--- src/rtl/add_seq_ctrl_pkg.sv ---
// Shared definitions for the slice-sequenced adder: slice width and controller state encoding.
package add_seq_ctrl_pkg;

   localparam int SLICE_W = 8;

   typedef enum logic [1:0] {
      IDLE = 2'd0,
      RUN  = 2'd1,
      DONE = 2'd2
   } state_t;

endpackage

--- src/rtl/ADD_CLA_8.sv ---
// 8-bit carry-lookahead adder slice; every carry is formed directly from the generate/propagate terms.
module ADD_CLA_8 (
   input  logic [7:0] a,
   input  logic [7:0] b,
   input  logic       ci,
   output logic [7:0] s,
   output logic       co,
   output logic       g,
   output logic       p
);

   logic [7:0] gb;
   logic [7:0] pb;
   logic [8:0] c;

   assign gb = a & b;
   assign pb = a ^ b;

   // c[i] = G[i-1:0] | P[i-1:0]&ci, expanded as a flat sum of products
   always_comb begin
      logic t;
      c    = '0;
      t    = 1'b0;
      c[0] = ci;
      for (int i = 1; i <= 8; i++) begin
         t = ci;
         for (int m = 0; m < i; m++) t = t & pb[m];
         c[i] = t;
         for (int j = 0; j < i; j++) begin
            t = gb[j];
            for (int m = j + 1; m < i; m++) t = t & pb[m];
            c[i] = c[i] | t;
         end
      end
   end

   always_comb begin
      logic t;
      g = 1'b0;
      t = 1'b0;
      for (int j = 0; j < 8; j++) begin
         t = gb[j];
         for (int m = j + 1; m < 8; m++) t = t & pb[m];
         g = g | t;
      end
   end

   assign p  = &pb;
   assign s  = pb ^ c[7:0];
   assign co = c[8];

endmodule

--- src/rtl/add_seq_ctrl.sv ---
// WIDTH-bit add/subtract sequencer reusing one 8-bit CLA slice, LSB slice first,
// with the slice carry registered between cycles and valid/ready on both sides.
module add_seq_ctrl
   import add_seq_ctrl_pkg::*;
#(
   parameter int WIDTH = 32
) (
   input  logic             iClk,
   input  logic             iRst_n,
   input  logic             iValid,
   output logic             oReady,
   input  logic [WIDTH-1:0] iA,
   input  logic [WIDTH-1:0] iB,
   input  logic             iSub,
   output logic             oValid,
   input  logic             iReady,
   output logic [WIDTH-1:0] oS,
   output logic             oC,
   output logic             oV,
   output logic             oZ
);

   localparam int NSLICE = WIDTH / SLICE_W;
   localparam int IDX_W  = (NSLICE > 1) ? $clog2(NSLICE) : 1;
   localparam logic [IDX_W-1:0] IDX_LAST = IDX_W'(NSLICE - 1);

   state_t             st;
   state_t             st_nxt;
   logic [WIDTH-1:0]   a_q;
   logic [WIDTH-1:0]   beff_q;
   logic [WIDTH-1:0]   s_q;
   logic [WIDTH-1:0]   s_upd;
   logic               carry_q;
   logic               c_q;
   logic               v_q;
   logic               z_q;
   logic [IDX_W-1:0]   idx_q;
   logic [SLICE_W-1:0] a_slc;
   logic [SLICE_W-1:0] b_slc;
   logic [SLICE_W-1:0] slc_s;
   logic               slc_co;
   logic               unused_g;
   logic               unused_p;
   logic               last_slc;

   assign a_slc    = a_q[idx_q*SLICE_W +: SLICE_W];
   assign b_slc    = beff_q[idx_q*SLICE_W +: SLICE_W];
   assign last_slc = (idx_q == IDX_LAST);

   ADD_CLA_8 u_slice (
      .a  (a_slc),
      .b  (b_slc),
      .ci (carry_q),
      .s  (slc_s),
      .co (slc_co),
      .g  (unused_g),
      .p  (unused_p)
   );

   // Result with the current slice merged in; flags on the last slice are taken from this
   always_comb begin
      s_upd = s_q;
      s_upd[idx_q*SLICE_W +: SLICE_W] = slc_s;
   end

   always_ff @(posedge iClk) begin
      if (!iRst_n) st <= IDLE;
      else         st <= st_nxt;
   end

   always_comb begin
      st_nxt = st;
      case (st)
         IDLE:    if (iValid)   st_nxt = RUN;
         RUN:     if (last_slc) st_nxt = DONE;
         DONE:    if (iReady)   st_nxt = IDLE;
         default:               st_nxt = IDLE;
      endcase
   end

   always_ff @(posedge iClk) begin
      if (!iRst_n) begin
         a_q     <= '0;
         beff_q  <= '0;
         s_q     <= '0;
         carry_q <= 1'b0;
         idx_q   <= '0;
         c_q     <= 1'b0;
         v_q     <= 1'b0;
         z_q     <= 1'b0;
      end else begin
         case (st)
            IDLE: begin
               if (iValid) begin
                  a_q     <= iA;
                  beff_q  <= iSub ? ~iB : iB;
                  carry_q <= iSub;
                  idx_q   <= '0;
               end
            end
            RUN: begin
               s_q     <= s_upd;
               carry_q <= slc_co;
               idx_q   <= idx_q + IDX_W'(1);
               if (last_slc) begin
                  c_q <= slc_co;
                  v_q <= (a_q[WIDTH-1] == beff_q[WIDTH-1]) && (s_upd[WIDTH-1] != a_q[WIDTH-1]);
                  z_q <= (s_upd == '0);
               end
            end
            default: ;
         endcase
      end
   end

   assign oReady = (st == IDLE);
   assign oValid = (st == DONE);
   assign oS     = s_q;
   assign oC     = c_q;
   assign oV     = v_q;
   assign oZ     = z_q;

endmodule

--- config.mk ---
export PLATFORM = asap7
export DESIGN_NAME = add_seq_ctrl
export DESIGN_NICKNAME = d
export VERILOG_FILES = /design/src/rtl/add_seq_ctrl_pkg.sv /design/src/rtl/ADD_CLA_8.sv /design/src/rtl/add_seq_ctrl.sv
export SDC_FILE = /design/constraint.sdc
export NUM_CORES = 1
export LEC_CHECK = 0
export ABC_AREA = 1
export BUFFER_PORTS_ARGS = -buffer_cell BUFx4_ASAP7_75t_R
export CELL_PAD_IN_SITES_DETAIL_PLACEMENT = 2
export CELL_PAD_IN_SITES_GLOBAL_PLACEMENT = 2
export CORE_UTILIZATION = 37
export CORNER = TC
export CTS_BUF_LIST = BUFx16f_ASAP7_75t_R
export CTS_CLUSTER_DIAMETER = 10
export DETAILED_ROUTE_END_ITERATION = 7
export HOLD_SLACK_MARGIN = 6.0
export PLACE_DENSITY = 0.93
export RECOVER_POWER = 25
export SLEW_MARGIN = 25
export SYNTH_ARGS = -nofsm -noshare
export SYNTH_HDL_FRONTEND = slang
export SYNTH_HIERARCHICAL = 1
export SYNTH_MINIMUM_KEEP_SIZE = 0
export SYNTH_SLANG_ARGS = --single-unit
--- constraint.sdc ---
# times in ps, capacitances in fF
create_clock -name iClk -period 740 [get_ports iClk]
set_input_delay 37 -clock iClk [delete_from_list [all_inputs] [get_ports iClk]]
set_output_delay 37 -clock iClk [all_outputs]
set_load 5 [all_outputs]
== Word-level counts from Yosys, hierarchy flattened ==
Cells that the tools add are included.

* $add $sub $neg: 2
* Equal/unequal tests: 8
* Shifts and indexed selects: 4
* Muxes and demuxes: 10
* Bitwise logic cells: 76
* Reductions and logical operators: 8

{| class="wikitable"
|+ Operators by type and width
! kind !! count
|-
| $shiftx 32x6->8 || 2
|-
| $and 1x1->1 || 36
|-
| $or 1x1->1 || 36
|-
| $neg 5->34 || 1
|-
| $shift 8x34->32 const A || 1
|-
| $shiftx 8x34->32 || 1
|-
| $bwmux 32 || 1
|-
| $logic_not 32->1 || 1
|-
| $mux 32 || 1
|-
| $not 32->32 || 1
|-
| $xor 8x8->8 || 2
|-
| $and 8x8->8 || 1
|-
| $mux 2 || 4
|-
| $pmux 2 s3 || 1
|-
| $reduce_and 2->1 || 3
|-
| $eq 2x2->1 const B || 2
|-
| $ne 2x2->1 const B || 2
|-
| $pmux 2 s2 || 1
|-
| $reduce_and 3->1 || 1
|-
| $add 2x1->2 const B || 1
|-
| $eq 2x1->1 const B || 1
|-
| $logic_not 2->1 || 1
|-
| $ne 2x1->1 const B || 1
|-
| $pmux 1 s2 || 1
|-
| 5 further kinds || 5
|}

* Bits in registers: 104
* Input port bits: 69
* Word-level logic and storage cells: 117

== Depth between registers and ports, before layout ==
Gate-level depths: netlist of the first run.

* Word-level depth: 21
* Mapped depth: 23
* Depth with buffers taken out: 21

== Modules after synthesis ==
Netlist of the first run, hierarchy kept.

{| class="wikitable"
|+ By module, submodules not included
! module !! instances !! cells each !! area an instance (µm²) !! sequential area each (µm²)
|-
| add_seq_ctrl || 1 || 674 || 82.829 || 30.326
|-
| ADD_CLA_8 || 1 || 62 || 7.188 || 0.000
|}

== Worst setup path before layout of the first run ==
Ideal clock, no wire load.

* Kind: register to register
* Start point: reg idx_q[0]
* End point: reg z_q (netlist: oZ)
* Arrival time: 596.2 ps
* Setup slack: 122.8 ps
* Cell stages (with the launch flop): 20
* Path buffers: 3
* Period minus slack after synthesis: 617.2 ps
* Cells stage by stage: DFFHQNx1 > BUFx12f > NOR2x1 > BUFx2 > BUFx3 > AO22x1 > AO221x1 > XOR2x1 > NAND3x1 > NAND2x1 > AO21x1 > FAx1 > FAx1 > OAI21x1 > NAND2x1 > NOR2x1 > NAND2x1 > NOR2x1 > NAND2x1 > AOI21x1

* Elaborated cells on any way between the ends: 68
* Those cells by class: add/sub (1); eq/ne (1); shift (4); mux (1); bitwise (59); reduce/logical (2)

{| class="wikitable"
|+ RTL lines
! what !! line !! RTL
|-
| start, declared || add_seq_ctrl.sv:37 || <nowiki>logic [IDX_W-1:0] idx_q;</nowiki>
|-
| start signal, assigned || add_seq_ctrl.sv:104 || <nowiki>idx_q <= idx_q + IDX_W'(1);</nowiki>
|-
| $shiftx 32x6->8 * || add_seq_ctrl.sv:47 || <nowiki>assign b_slc = beff_q[idx_q*SLICE_W +: SLICE_W];</nowiki>
|-
| via b_slc[1] || add_seq_ctrl.sv:39 || <nowiki>logic [SLICE_W-1:0] b_slc;</nowiki>
|-
| $xor 8x8->8 || ADD_CLA_8.sv:17 || <nowiki>assign pb = a ^ b;</nowiki>
|-
| $and 1x1->1 (on tied branches) (3 in a row) || ADD_CLA_8.sv:27, ADD_CLA_8.sv:31 ||
|-
| $or 1x1->1 || ADD_CLA_8.sv:32 || <nowiki>c[i] = c[i] | t;</nowiki>
|-
| $or 1x1->1 * (3 in a row) || ADD_CLA_8.sv:32 ||
|-
| $xor 8x8->8 * || ADD_CLA_8.sv:49 || <nowiki>assign s = pb ^ c[7:0];</nowiki>
|-
| via slc_s[4] || add_seq_ctrl.sv:40 || <nowiki>logic [SLICE_W-1:0] slc_s;</nowiki>
|-
| $shiftx 8x34->32 * || add_seq_ctrl.sv:63 || <nowiki>s_upd[idx_q*SLICE_W +: SLICE_W] = slc_s;</nowiki>
|-
| $bwmux 32 * || add_seq_ctrl.sv:63 ||
|-
| $logic_not 32->1 * || add_seq_ctrl.sv:108 || <nowiki>z_q <= (s_upd == '0);</nowiki>
|-
| end signal, assigned || add_seq_ctrl.sv:108 ||
|-
| end, declared || add_seq_ctrl.sv:36 || <nowiki>logic z_q;</nowiki>
|}

The timed path passes the listed nets; every way through them passes the cells marked *.
A chain may end at the register's enable or synchronous reset.

== Final worst setup path of the first run ==
* Start point: reg idx_q[0]
* End point: reg z_q (netlist: oZ)

* Elaborated cells on any way between the ends: 68
* Those cells by class: add/sub (1); eq/ne (1); shift (4); mux (1); bitwise (59); reduce/logical (2)

{| class="wikitable"
|+ RTL lines
! what !! line
|-
| $shiftx 32x6->8 * || add_seq_ctrl.sv:47
|-
| via b_slc[1] || add_seq_ctrl.sv:39
|-
| $xor 8x8->8 || ADD_CLA_8.sv:17
|-
| $and 1x1->1 (on tied branches) (2 in a row) || ADD_CLA_8.sv:27, ADD_CLA_8.sv:31
|-
| $or 1x1->1 || ADD_CLA_8.sv:32
|-
| $or 1x1->1 * (2 in a row) || ADD_CLA_8.sv:32
|-
| $xor 8x8->8 * || ADD_CLA_8.sv:49
|-
| via slc_s[3] || add_seq_ctrl.sv:40
|-
| $shiftx 8x34->32 * || add_seq_ctrl.sv:63
|-
| $bwmux 32 * || add_seq_ctrl.sv:63
|-
| $logic_not 32->1 * || add_seq_ctrl.sv:108
|}

Marks and branches as above.

==> flow_metrics.py, run 1 <==
metrics = {
    "status": {
        "run_status": "finished clean",
    },
    "sta": {
        "setup_tns_ps": 0,
        "rsz0062_at_grt": "false",
        "fmax_mhz": 1420,
        "worst_pin_slew_ps": 256,
        "relSlewSlack_pct": 19.9,
        "finalSetupViolCount": 0,
        "finalHoldViolations": 0,
        "post-route-period-util_pct": 95.2,
        "min_period_ps": 705,
        "setup_slack_ps": 35.4,
        "skew_ps": 4.97,
        "slew_viol_final": 0,
        "fin_worst_hold_slack_ps": 37.2,
    },
    "cells_and_area": {
        "final_nets": 879,
        "finalInstanceArea_sq_um": 104,
        "drive_gt1_share_pct": 34.8,
        "syn2layout_area_growth_pct": 16.1,
        "utilization_pct": 43.6,
        "stdcell_count": 925,
        "diodes": 0,
    },
    "setup_path": {
        "cpLargestDelayFamily": "simple AND/OR/NAND/NOR gates",
        "crit_type": "reg -> reg",
        "cp_common_cell": "NAND2x1",
        "crit_arrival_ps": 742,
        "crit_chain": "INVx3, NAND2x2, INVx1, AO221x1, XOR2x1, NAND3x1, NAND2x1, AO21x1, FAx1, INVx1, NOR2x1, NAND2x1, NAND2x1, NAND2x1, NOR2x1, NAND2x1, NOR2x1, NAND2x1, AOI21x1",
        "startpoint": "idx_q[0]",
        "worstReg2RegStart": "idx_q[0]",
        "crit_end": "oZ",
        "r2r_cells": 19,
        "cp.depth": 19,
        "rr_endpoint": "oZ",
        "cpPeakStageDelay_ps": 114,
        "start_kind": "register",
        "required_ps": 778,
        "cp-end-kind": "register",
        "cp_num_buf_inv": 3,
        "r2r_slack_ps": 35,
        "crit_fanout": 16,
        "slowest_stage": "DFFHQNx1",
    },
    "floorplanning": {
        "dieArea_sq_um": 309,
        "rows": 57,
        "coreArea_sq_um": 239,
        "pin_count": 106,
        "die_x_um": 17.6,
        "dieHeight_um": 17.6,
        "initial_utilization_pct": 37.6,
    },
    "route": {
        "ant_nets": 0,
        "via_per_inst": 6.77,
        "m4_length_um": 137,
        "wire_per_inst_um": 2.23,
        "route.detailed.drc": 0,
        "via_count": 6258,
        "wl_m3_um": 1060,
        "first_iter_violations": 186,
        "wl_m2_um": 812,
        "first_pass_iters": 4,
        "drt_wl_total_um": 2070,
    },
    "place": {
        "portBuffers": 105,
        "place_area_sq_um": 99.8,
        "dp_cells": 906,
        "globalplace.congestion": 0.582,
        "dpl.hpwl_um": 1600,
        "dp_slack_ps": 32.3,
    },
    "pwr": {
        "powerDensity_nw_per_um2": 4910,
        "cellLeakagePower_nw": 91.3,
        "p_total_mw": 0.510,
        "ir_worst_vdd_v": 0.00208,
    },
    "clock_network": {
        "cts_tree": "built",
        "root_buffer": "BUFx16f",
        "cts_buffers": 9,
        "ctsHoldBuffers": 0,
        "cts_buffer_depth": 2,
        "clkSinkCount": 104,
        "h-tree-depth": 3,
        "clock_latency_ps": 51,
        "clkSlewWorstSetupHoldPaths_ps": 14,
    },
    "global_routing": {
        "grt_pass1_wl_um": 3180,
        "gr-total-overflow": 0,
        "grt_pass1_vias": 6130,
        "track_usage_pct": 8.27,
        "grt_max_degree": 89,
    },
    "synthesis": {
        "syn_inst": 732,
        "synth_area_per_cell_sq_um": 0.122,
        "netlist_area_sq_um": 89.7,
        "syn_nets": 805,
        "ys_warn_count": 33,
    },
    "hold_path": {
        "hold_path.class": "in -> reg",
    },
    "job": {
        "maxCapViolCount": 0,
    },
}
power breakdown:
group / internal [mW] / switching (mW) / leakage, nW
registers: 0.185 / 0.00794 / 23.4
clock network: 0.0902 / 0.0742 / 5.60
logic: 0.0653 / 0.0875 / 62.3
flip-flops by register name (all words and copies together), names as in the netlist:
| signal | count |
|---|---|
| carry_q | 1 |
| oV | 1 |
| oS | 32 |
| oZ | 1 |
| beff_q | 32 |
| oC | 1 |
| idx_q | 2 |
| st | 2 |
| a_q | 32 |
worst min path at each step:
stage            end  cells after the start  startpoint  slack (ps)
2_1_floorplan  oS[8]                      3      iRst_n          58
3_3_place_gp      oZ                      2          oZ          73
3_5_place_dp      oZ                      2          oZ          73
4_1_cts        st[1]                      4      iReady          33
5_1_grt        st[1]                      4      iReady          35
6_report       st[1]                      4      iReady          37
repair_timing:
item	CTS	global route
resized for setup	0	0
setup endpoints to repair	0	1
setup buffers	0	1
per-layer routing:
metal / vias to the layer above / track usage, % / part of all wire (%)
M2: 3446 / 18.0 / 39
M1: 2482 / - / -
M5: 0 / 2.07 / 2.8
M3: 272 / 17.5 / 51
M6: 0 / 0 / 0
M4: 58 / 2.49 / 6.6
M7: - / 0 / 0
placed cells by master (no fill, tap or decap), drive strengths merged:
master	instances
XNOR2	34
XOR2	11
INV	163
BUF	123
AND3	5
OA21	23
NOR3	4
OA211	69
OAI21	41
DFFHQN	104
MAJ	1
AND2	6
NAND2	102
AO32	1
AO221	16
NAND3	3
FA	4
AO21	29
CKINVDC	1
NOR2	20
AOI21	33
AO22	16
OR3	2
area by class of cell:
type	count	area, sq um
Clock buffer	9	2.89
Clock inverter	7	0.991
Fill cell	1481	134
Inverter	157	7.12
Multi-Input combinational cell	420	47.7
Sequential cell	104	30.3
Tap cell	114	3.32
Timing Repair Buffer	114	11.7
worst reg2reg max path, stage by stage (launching register included):
cell,delay (ps)
DFFHQNx1,114
INVx3,55
NAND2x2,49
INVx1,56
AO221x1,64
XOR2x1,37
NAND3x1,25
NAND2x1,17
AO21x1,29
FAx1,55
INVx1,42
NOR2x1,26
NAND2x1,17
NAND2x1,17
NAND2x1,16
NOR2x1,16
NAND2x1,18
NOR2x1,16
NAND2x1,14
AOI21x1,10
(Power assumes the default switching activity.)
==> run 2: changes to the inputs <==
Settings changed: CORE_UTILIZATION 37 to 33, PLACE_DENSITY 0.93 to 0.88.
Clock period 740 ps to 600 ps, I/O delays scaled along.
==> run 2 against run 1 <==
Effect of this change:
- clock-buffer cell count did not move
- power is 23% higher
- critical endpoint unchanged
- design area increased by 0.95%
- utilization decreased by 4.1 points
- die area increased by 11%
- global-route usage fell by 0.94 points
- sequential power grew 23%
- largest power group unchanged
- non-clock buffer count rose by 6
- combinational power grew 24%
- register-to-register slack worse by 13 ps
==> flow_metrics.py, run 2 (synthesized netlist as in run 1, its figures left out) <==
metrics = {
    "cells_and_area": {
        "finalInstanceArea_sq_um": 105,
        "syn2layout_area_growth_pct": 17.2,
        "final_common_cell": "INVx1",
        "diodes": 0,
        "final_nets": 885,
        "final_cell_mix": "INVx1 (147), BUFx4 (105), DFFHQNx1 (103), NAND2x1 (99), OA211x2 (69)",
        "nFillCells": 1622,
        "drive_gt1_share_pct": 35.6,
    },
    "route": {
        "m4_length_um": 123,
        "wl_m3_um": 1020,
        "first_pass_iters": 4,
        "ant_nets": 0,
        "first_iter_violations": 165,
        "drt_wl_total_um": 2050,
        "wl_m2_um": 841,
        "via_count": 6309,
        "wire_per_inst_um": 2.19,
        "via_per_inst": 6.73,
        "route.detailed.drc": 0,
    },
    "sta": {
        "worst_pin_slew_ps": 190,
        "fin_worst_hold_slack_ps": 29.8,
        "min_period_ps": 577,
        "setup_tns_ps": 0,
        "relSlewSlack_pct": 40.6,
        "fmax_mhz": 1730,
        "rsz0062_at_grt": "false",
        "slew_viol_final": 0,
        "post-route-period-util_pct": 96.2,
        "finalHoldViolations": 0,
        "finalSetupViolCount": 0,
        "skew_ps": 6.88,
    },
    "global_routing": {
        "grt_max_degree": 96,
        "gr-total-overflow": 0,
        "busiest_layer": "M2",
        "grt_use_m4_pct": 2.12,
        "grt_pass1_vias": 6114,
        "track_usage_pct": 7.32,
        "m3_usage_pct": 15.1,
        "grt_pass1_wl_um": 3210,
        "grt_util_m2_pct": 16.3,
    },
    "clock_network": {
        "clock_latency_ps": 52,
        "ctsHoldBuffers": 0,
        "h-tree-depth": 3,
        "cts_tree": "built",
        "cts_buffers": 9,
        "cts_buffer_depth": 2,
        "clkSlewWorstSetupHoldPaths_ps": 16,
        "clkSinkCount": 104,
        "root_buffer": "BUFx16f",
    },
    "setup_path": {
        "start_kind": "register",
        "rr_endpoint": "oZ",
        "startpoint": "idx_q[1]",
        "cpPeakStageDelay_ps": 65,
        "required_ps": 628,
        "r2r_cells": 18,
        "slowest_stage": "DFFHQNx1",
        "worstReg2RegStart": "idx_q[1]",
        "crit_chain": "BUFx6f, NOR2x2, AO22x1, AO221x1, XOR2x1, NAND3x1, NAND2x1, AO21x1, FAx1, FAx1, BUFx3, OAI21x1, NAND2x1, NOR2x1, NAND2x1, NOR2x1, NAND2x1, AOI21x1",
        "crit_type": "reg -> reg",
        "cp_common_cell": "NAND2x1",
        "crit_arrival_ps": 606,
        "crit_end": "oZ",
        "crit_fanout": 20,
        "r2r_slack_ps": 23,
        "cp-end-kind": "register",
    },
    "floorplanning": {
        "initial_utilization_pct": 33.7,
        "coreArea_sq_um": 266,
        "rows": 60,
        "dieArea_sq_um": 342,
        "pin_count": 106,
        "dieHeight_um": 18.5,
        "die_x_um": 18.5,
    },
    "pwr": {
        "cellLeakagePower_nw": 92.4,
        "ir_worst_vdd_v": 0.00308,
        "powerDensity_nw_per_um2": 6000,
    },
    "place": {
        "dpl.hpwl_um": 1560,
        "place_area_sq_um": 101,
        "portBuffers": 105,
        "globalplace.congestion": 0.554,
    },
    "hold_path": {
        "hold_path.class": "in -> reg",
    },
    "job": {
        "maxCapViolCount": 0,
    },
    "status": {
        "run_status": "finished clean",
    },
}
## run 2: repair_timing
action	in CTS	in global routing
setup buffers	0	2
resized for setup	1	1
setup endpoints to repair	1	1
hold endpoints to repair	0	0
## run 2: worst min path at each step
stage	depth (start not counted)	start	to	slack, ps
finish	4	iReady	st[1]	30
global route	4	iReady	st[1]	27
CTS	4	iReady	st[1]	27
detailed placement	2	oZ	oZ	72
global placement	2	oZ	oZ	73
floorplan	3	iRst_n	oS[8]	51
## run 2: metal layers
layer  vias to the layer above  part of all wire, %
M1                        2496                    -
M2                        3501                   41
M3                         255                   50
M4                          57                  6.0
M5                           0                  3.2
M6                           0                    0
M7                           -                    0
## run 2: power by group
group / leakage [nW] / internal [mW] / switching, mW / total, mW
logic: 63.4 / 0.0812 / 0.108 / 0.190
clock network: 5.57 / 0.111 / 0.0918 / 0.203
registers: 23.5 / 0.228 / 0.00884 / 0.237
total: 92.4 / 0.421 / 0.209 / 0.630
## run 2: per-stage QoR
step                setup WS, ps  power (mW)  instances  utilization (%)
floorplan                  0.749       0.395        732                -
global placement            15.0       0.430        919             37.9
detailed placement        -0.401       0.432        919             37.9
CTS                         9.22       0.633        935             39.4
global route                1.02       0.647        937             39.5
finish                      22.7       0.630        937             39.5
## run 2: area by class of cell
type	instances	area, sq um	area share (%)
sequential	104	30.3	28.9
inverter	157	7.13	6.79
clock inverter	7	1.20	1.14
multi-input combinational	420	47.8	45.5
tap	120	3.50	3.33
timing repair buffer	120	12.2	11.6
clock buffer	9	2.89	2.75
## run 2: worst max-delay path: cells and delay by family, from the launching register on
family          cells  cell delay, ps
fa+ha+maj           2              85
flops               1              65
xor+xnor            1              35
simple gates        8             150
compound gates      5             141
buf+inv             2              68
==> run 3: changes to the inputs <==
Settings changed: SETUP_SLACK_MARGIN set to 30.0.
==> run 3 against run 2 <==
Effect of this change:
- via count fell by 0.35%
- combinational power about the same
- sequential share of layout area decreased by 0.21 points
- power up 0.44%
- routed wire length up 1.2%
- critical path type unchanged
- critical path depth grew 1
- cell count rose by 0.64%
- register-to-register slack improved by 27 ps
==> flow_metrics.py, run 3 (synthesized netlist as in run 1, its figures left out) <==
metrics = {
    "route": {
        "via_count": 6287,
        "wire_per_inst_um": 2.20,
        "first_pass_iters": 4,
        "ant_nets": 0,
        "drt_wl_total_um": 2070,
        "first_iter_violations": 145,
        "via_per_inst": 6.67,
        "route.detailed.drc": 0,
    },
    "floorplanning": {
        "pin_count": 106,
        "coreArea_sq_um": 266,
        "initial_utilization_pct": 33.7,
        "die_x_um": 18.5,
        "rows": 60,
        "dieHeight_um": 18.5,
        "dieArea_sq_um": 342,
    },
    "setup_path": {
        "crit_type": "reg -> reg",
        "cp-end-kind": "register",
        "r2r_cells": 19,
        "rr_endpoint": "oZ",
        "cp_common_cell": "NAND2x1",
        "start_kind": "register",
        "required_ps": 639,
        "crit_fanout": 16,
        "slowest_stage": "DFFHQNx2",
        "cp_num_buf_inv": 3,
        "crit_arrival_ps": 589,
        "worstReg2RegStart": "idx_q[0]",
        "cpLargestDelayFamily": "simple AND/OR/NAND/NOR gates",
        "cpPeakStageDelay_ps": 70,
        "crit_chain": "BUFx6f, INVx3, NAND2x2, INVx4, AO221x1, XOR2x1, NAND3x1, NAND2x1, AO21x1, FAx1, FAx1, XOR2x2, NOR2x1, NAND2x1, AOI21x1, NAND3x1, NOR2x1, NAND2x1, AOI21x1",
        "r2r_slack_ps": 50,
    },
    "sta": {
        "fmax_mhz": 1820,
        "skew_ps": 5.50,
        "finalSetupViolCount": 0,
        "finalHoldViolations": 0,
        "setup_tns_ps": 0,
        "post-route-period-util_pct": 91.7,
        "rsz0062_at_grt": "false",
        "worst_pin_slew_ps": 230,
        "relSlewSlack_pct": 28.2,
        "min_period_ps": 550,
        "slew_viol_final": 0,
    },
    "clock_network": {
        "clkSlewWorstSetupHoldPaths_ps": 13,
        "cts_buffers": 9,
        "cts_buffer_depth": 2,
        "h-tree-depth": 3,
        "cts_tree": "built",
        "clock_latency_ps": 52,
        "clkSinkCount": 104,
        "ctsHoldBuffers": 0,
        "root_buffer": "BUFx16f",
    },
    "place": {
        "dp_cells": 920,
        "portBuffers": 105,
        "globalplace.congestion": 0.566,
        "place_area_sq_um": 101,
        "dpl.hpwl_um": 1590,
    },
    "cells_and_area": {
        "stdcell_count": 943,
        "final_nets": 891,
        "final_common_cell": "INVx1",
        "drive_gt1_share_pct": 36.5,
        "finalInstanceArea_sq_um": 106,
        "syn2layout_area_growth_pct": 18.1,
        "diodes": 0,
        "final_cell_mix": "INVx1 (147), BUFx4 (105), DFFHQNx1 (102), NAND2x1 (98), OA211x2 (69)",
    },
    "pwr": {
        "cellLeakagePower_nw": 93.7,
        "powerDensity_nw_per_um2": 5980,
        "p_total_mw": 0.633,
        "ir_worst_vdd_v": 0.00267,
    },
    "global_routing": {
        "grt_use_m4_pct": 2.10,
        "grt_pass1_wl_um": 3290,
        "grt_pass1_vias": 6372,
        "gr-total-overflow": 0,
        "busiest_layer": "M2",
        "grt_max_degree": 97,
        "m3_usage_pct": 15.8,
        "grt_util_m2_pct": 16.4,
        "track_usage_pct": 7.48,
    },
    "hold_path": {
        "hp-start": "iReady",
        "hold_path.class": "in -> reg",
        "holdPathEnd": "st[1]",
        "min_path_cells": 4,
    },
    "job": {
        "maxCapViolCount": 0,
    },
    "status": {
        "run_status": "finished clean",
    },
}
-- run 3: final cells by class --
type,instances,area [sq um]
Clock buffer,9,2.89
Multi-Input combinational cell,420,47.9
Timing Repair Buffer,126,12.8
Fill cell,1594,160
Tap cell,120,3.50
Clock inverter,7,1.34
Sequential cell,104,30.4
Inverter,157,7.16
-- run 3: worst max-delay path by stage --
stage | from | end | slack, ps | cells past startpoint
2_1_floorplan | idx_q[0] | oZ | 4 | 19
3_3_place_gp | idx_q[0] | oZ | 18 | 19
3_5_place_dp | idx_q[0] | oZ | 6 | 19
4_1_cts | idx_q[0] | oZ | 39 | 19
5_1_grt | idx_q[1] | oZ | 31 | 20
6_report | idx_q[0] | oZ | 50 | 19
-- run 3: tightest hold or removal path: cells and delay by family --
family,cells,cell delay [ps]
buffers and inverters,2,26
and+or+nand+nor,1,19
AOI/OAI and AO/OA,1,20
-- run 3: power breakdown --
| group | total [mW] | internal [mW] | switching (mW) | leakage [nW] |
|---|---|---|---|---|
| Combinational | 0.193 | 0.0832 | 0.109 | 64.6 |
| Sequential | 0.237 | 0.228 | 0.00884 | 23.5 |
| Clock | 0.203 | 0.111 | 0.0916 | 5.54 |
-- run 3: routing by layer --
metal | wire, um | vias up
M4 | 131 | 59
M1 | - | 2506
M6 | 0 | 0
M5 | 60 | 0
M2 | 834 | 3470
M7 | 0 | -
M3 | 1050 | 252
-- run 3: through the flow --
step	utilization [%]	worst slack (ps)	hold slack, ps
after floorplan	-	4.11	50.7
after global placement	37.9	18.4	72.7
after detailed placement	37.9	6.41	71.6
after CTS	39.7	39.4	30.2
after global routing	39.8	30.9	32.1
final	39.8	49.6	32.2
-- run 3: repair_timing --
action | CTS | global route
setup endpoints to repair | 1 | 1
setup buffers | 5 | 2
pin swaps | 2 | 2
gates resized for setup | 4 | 3
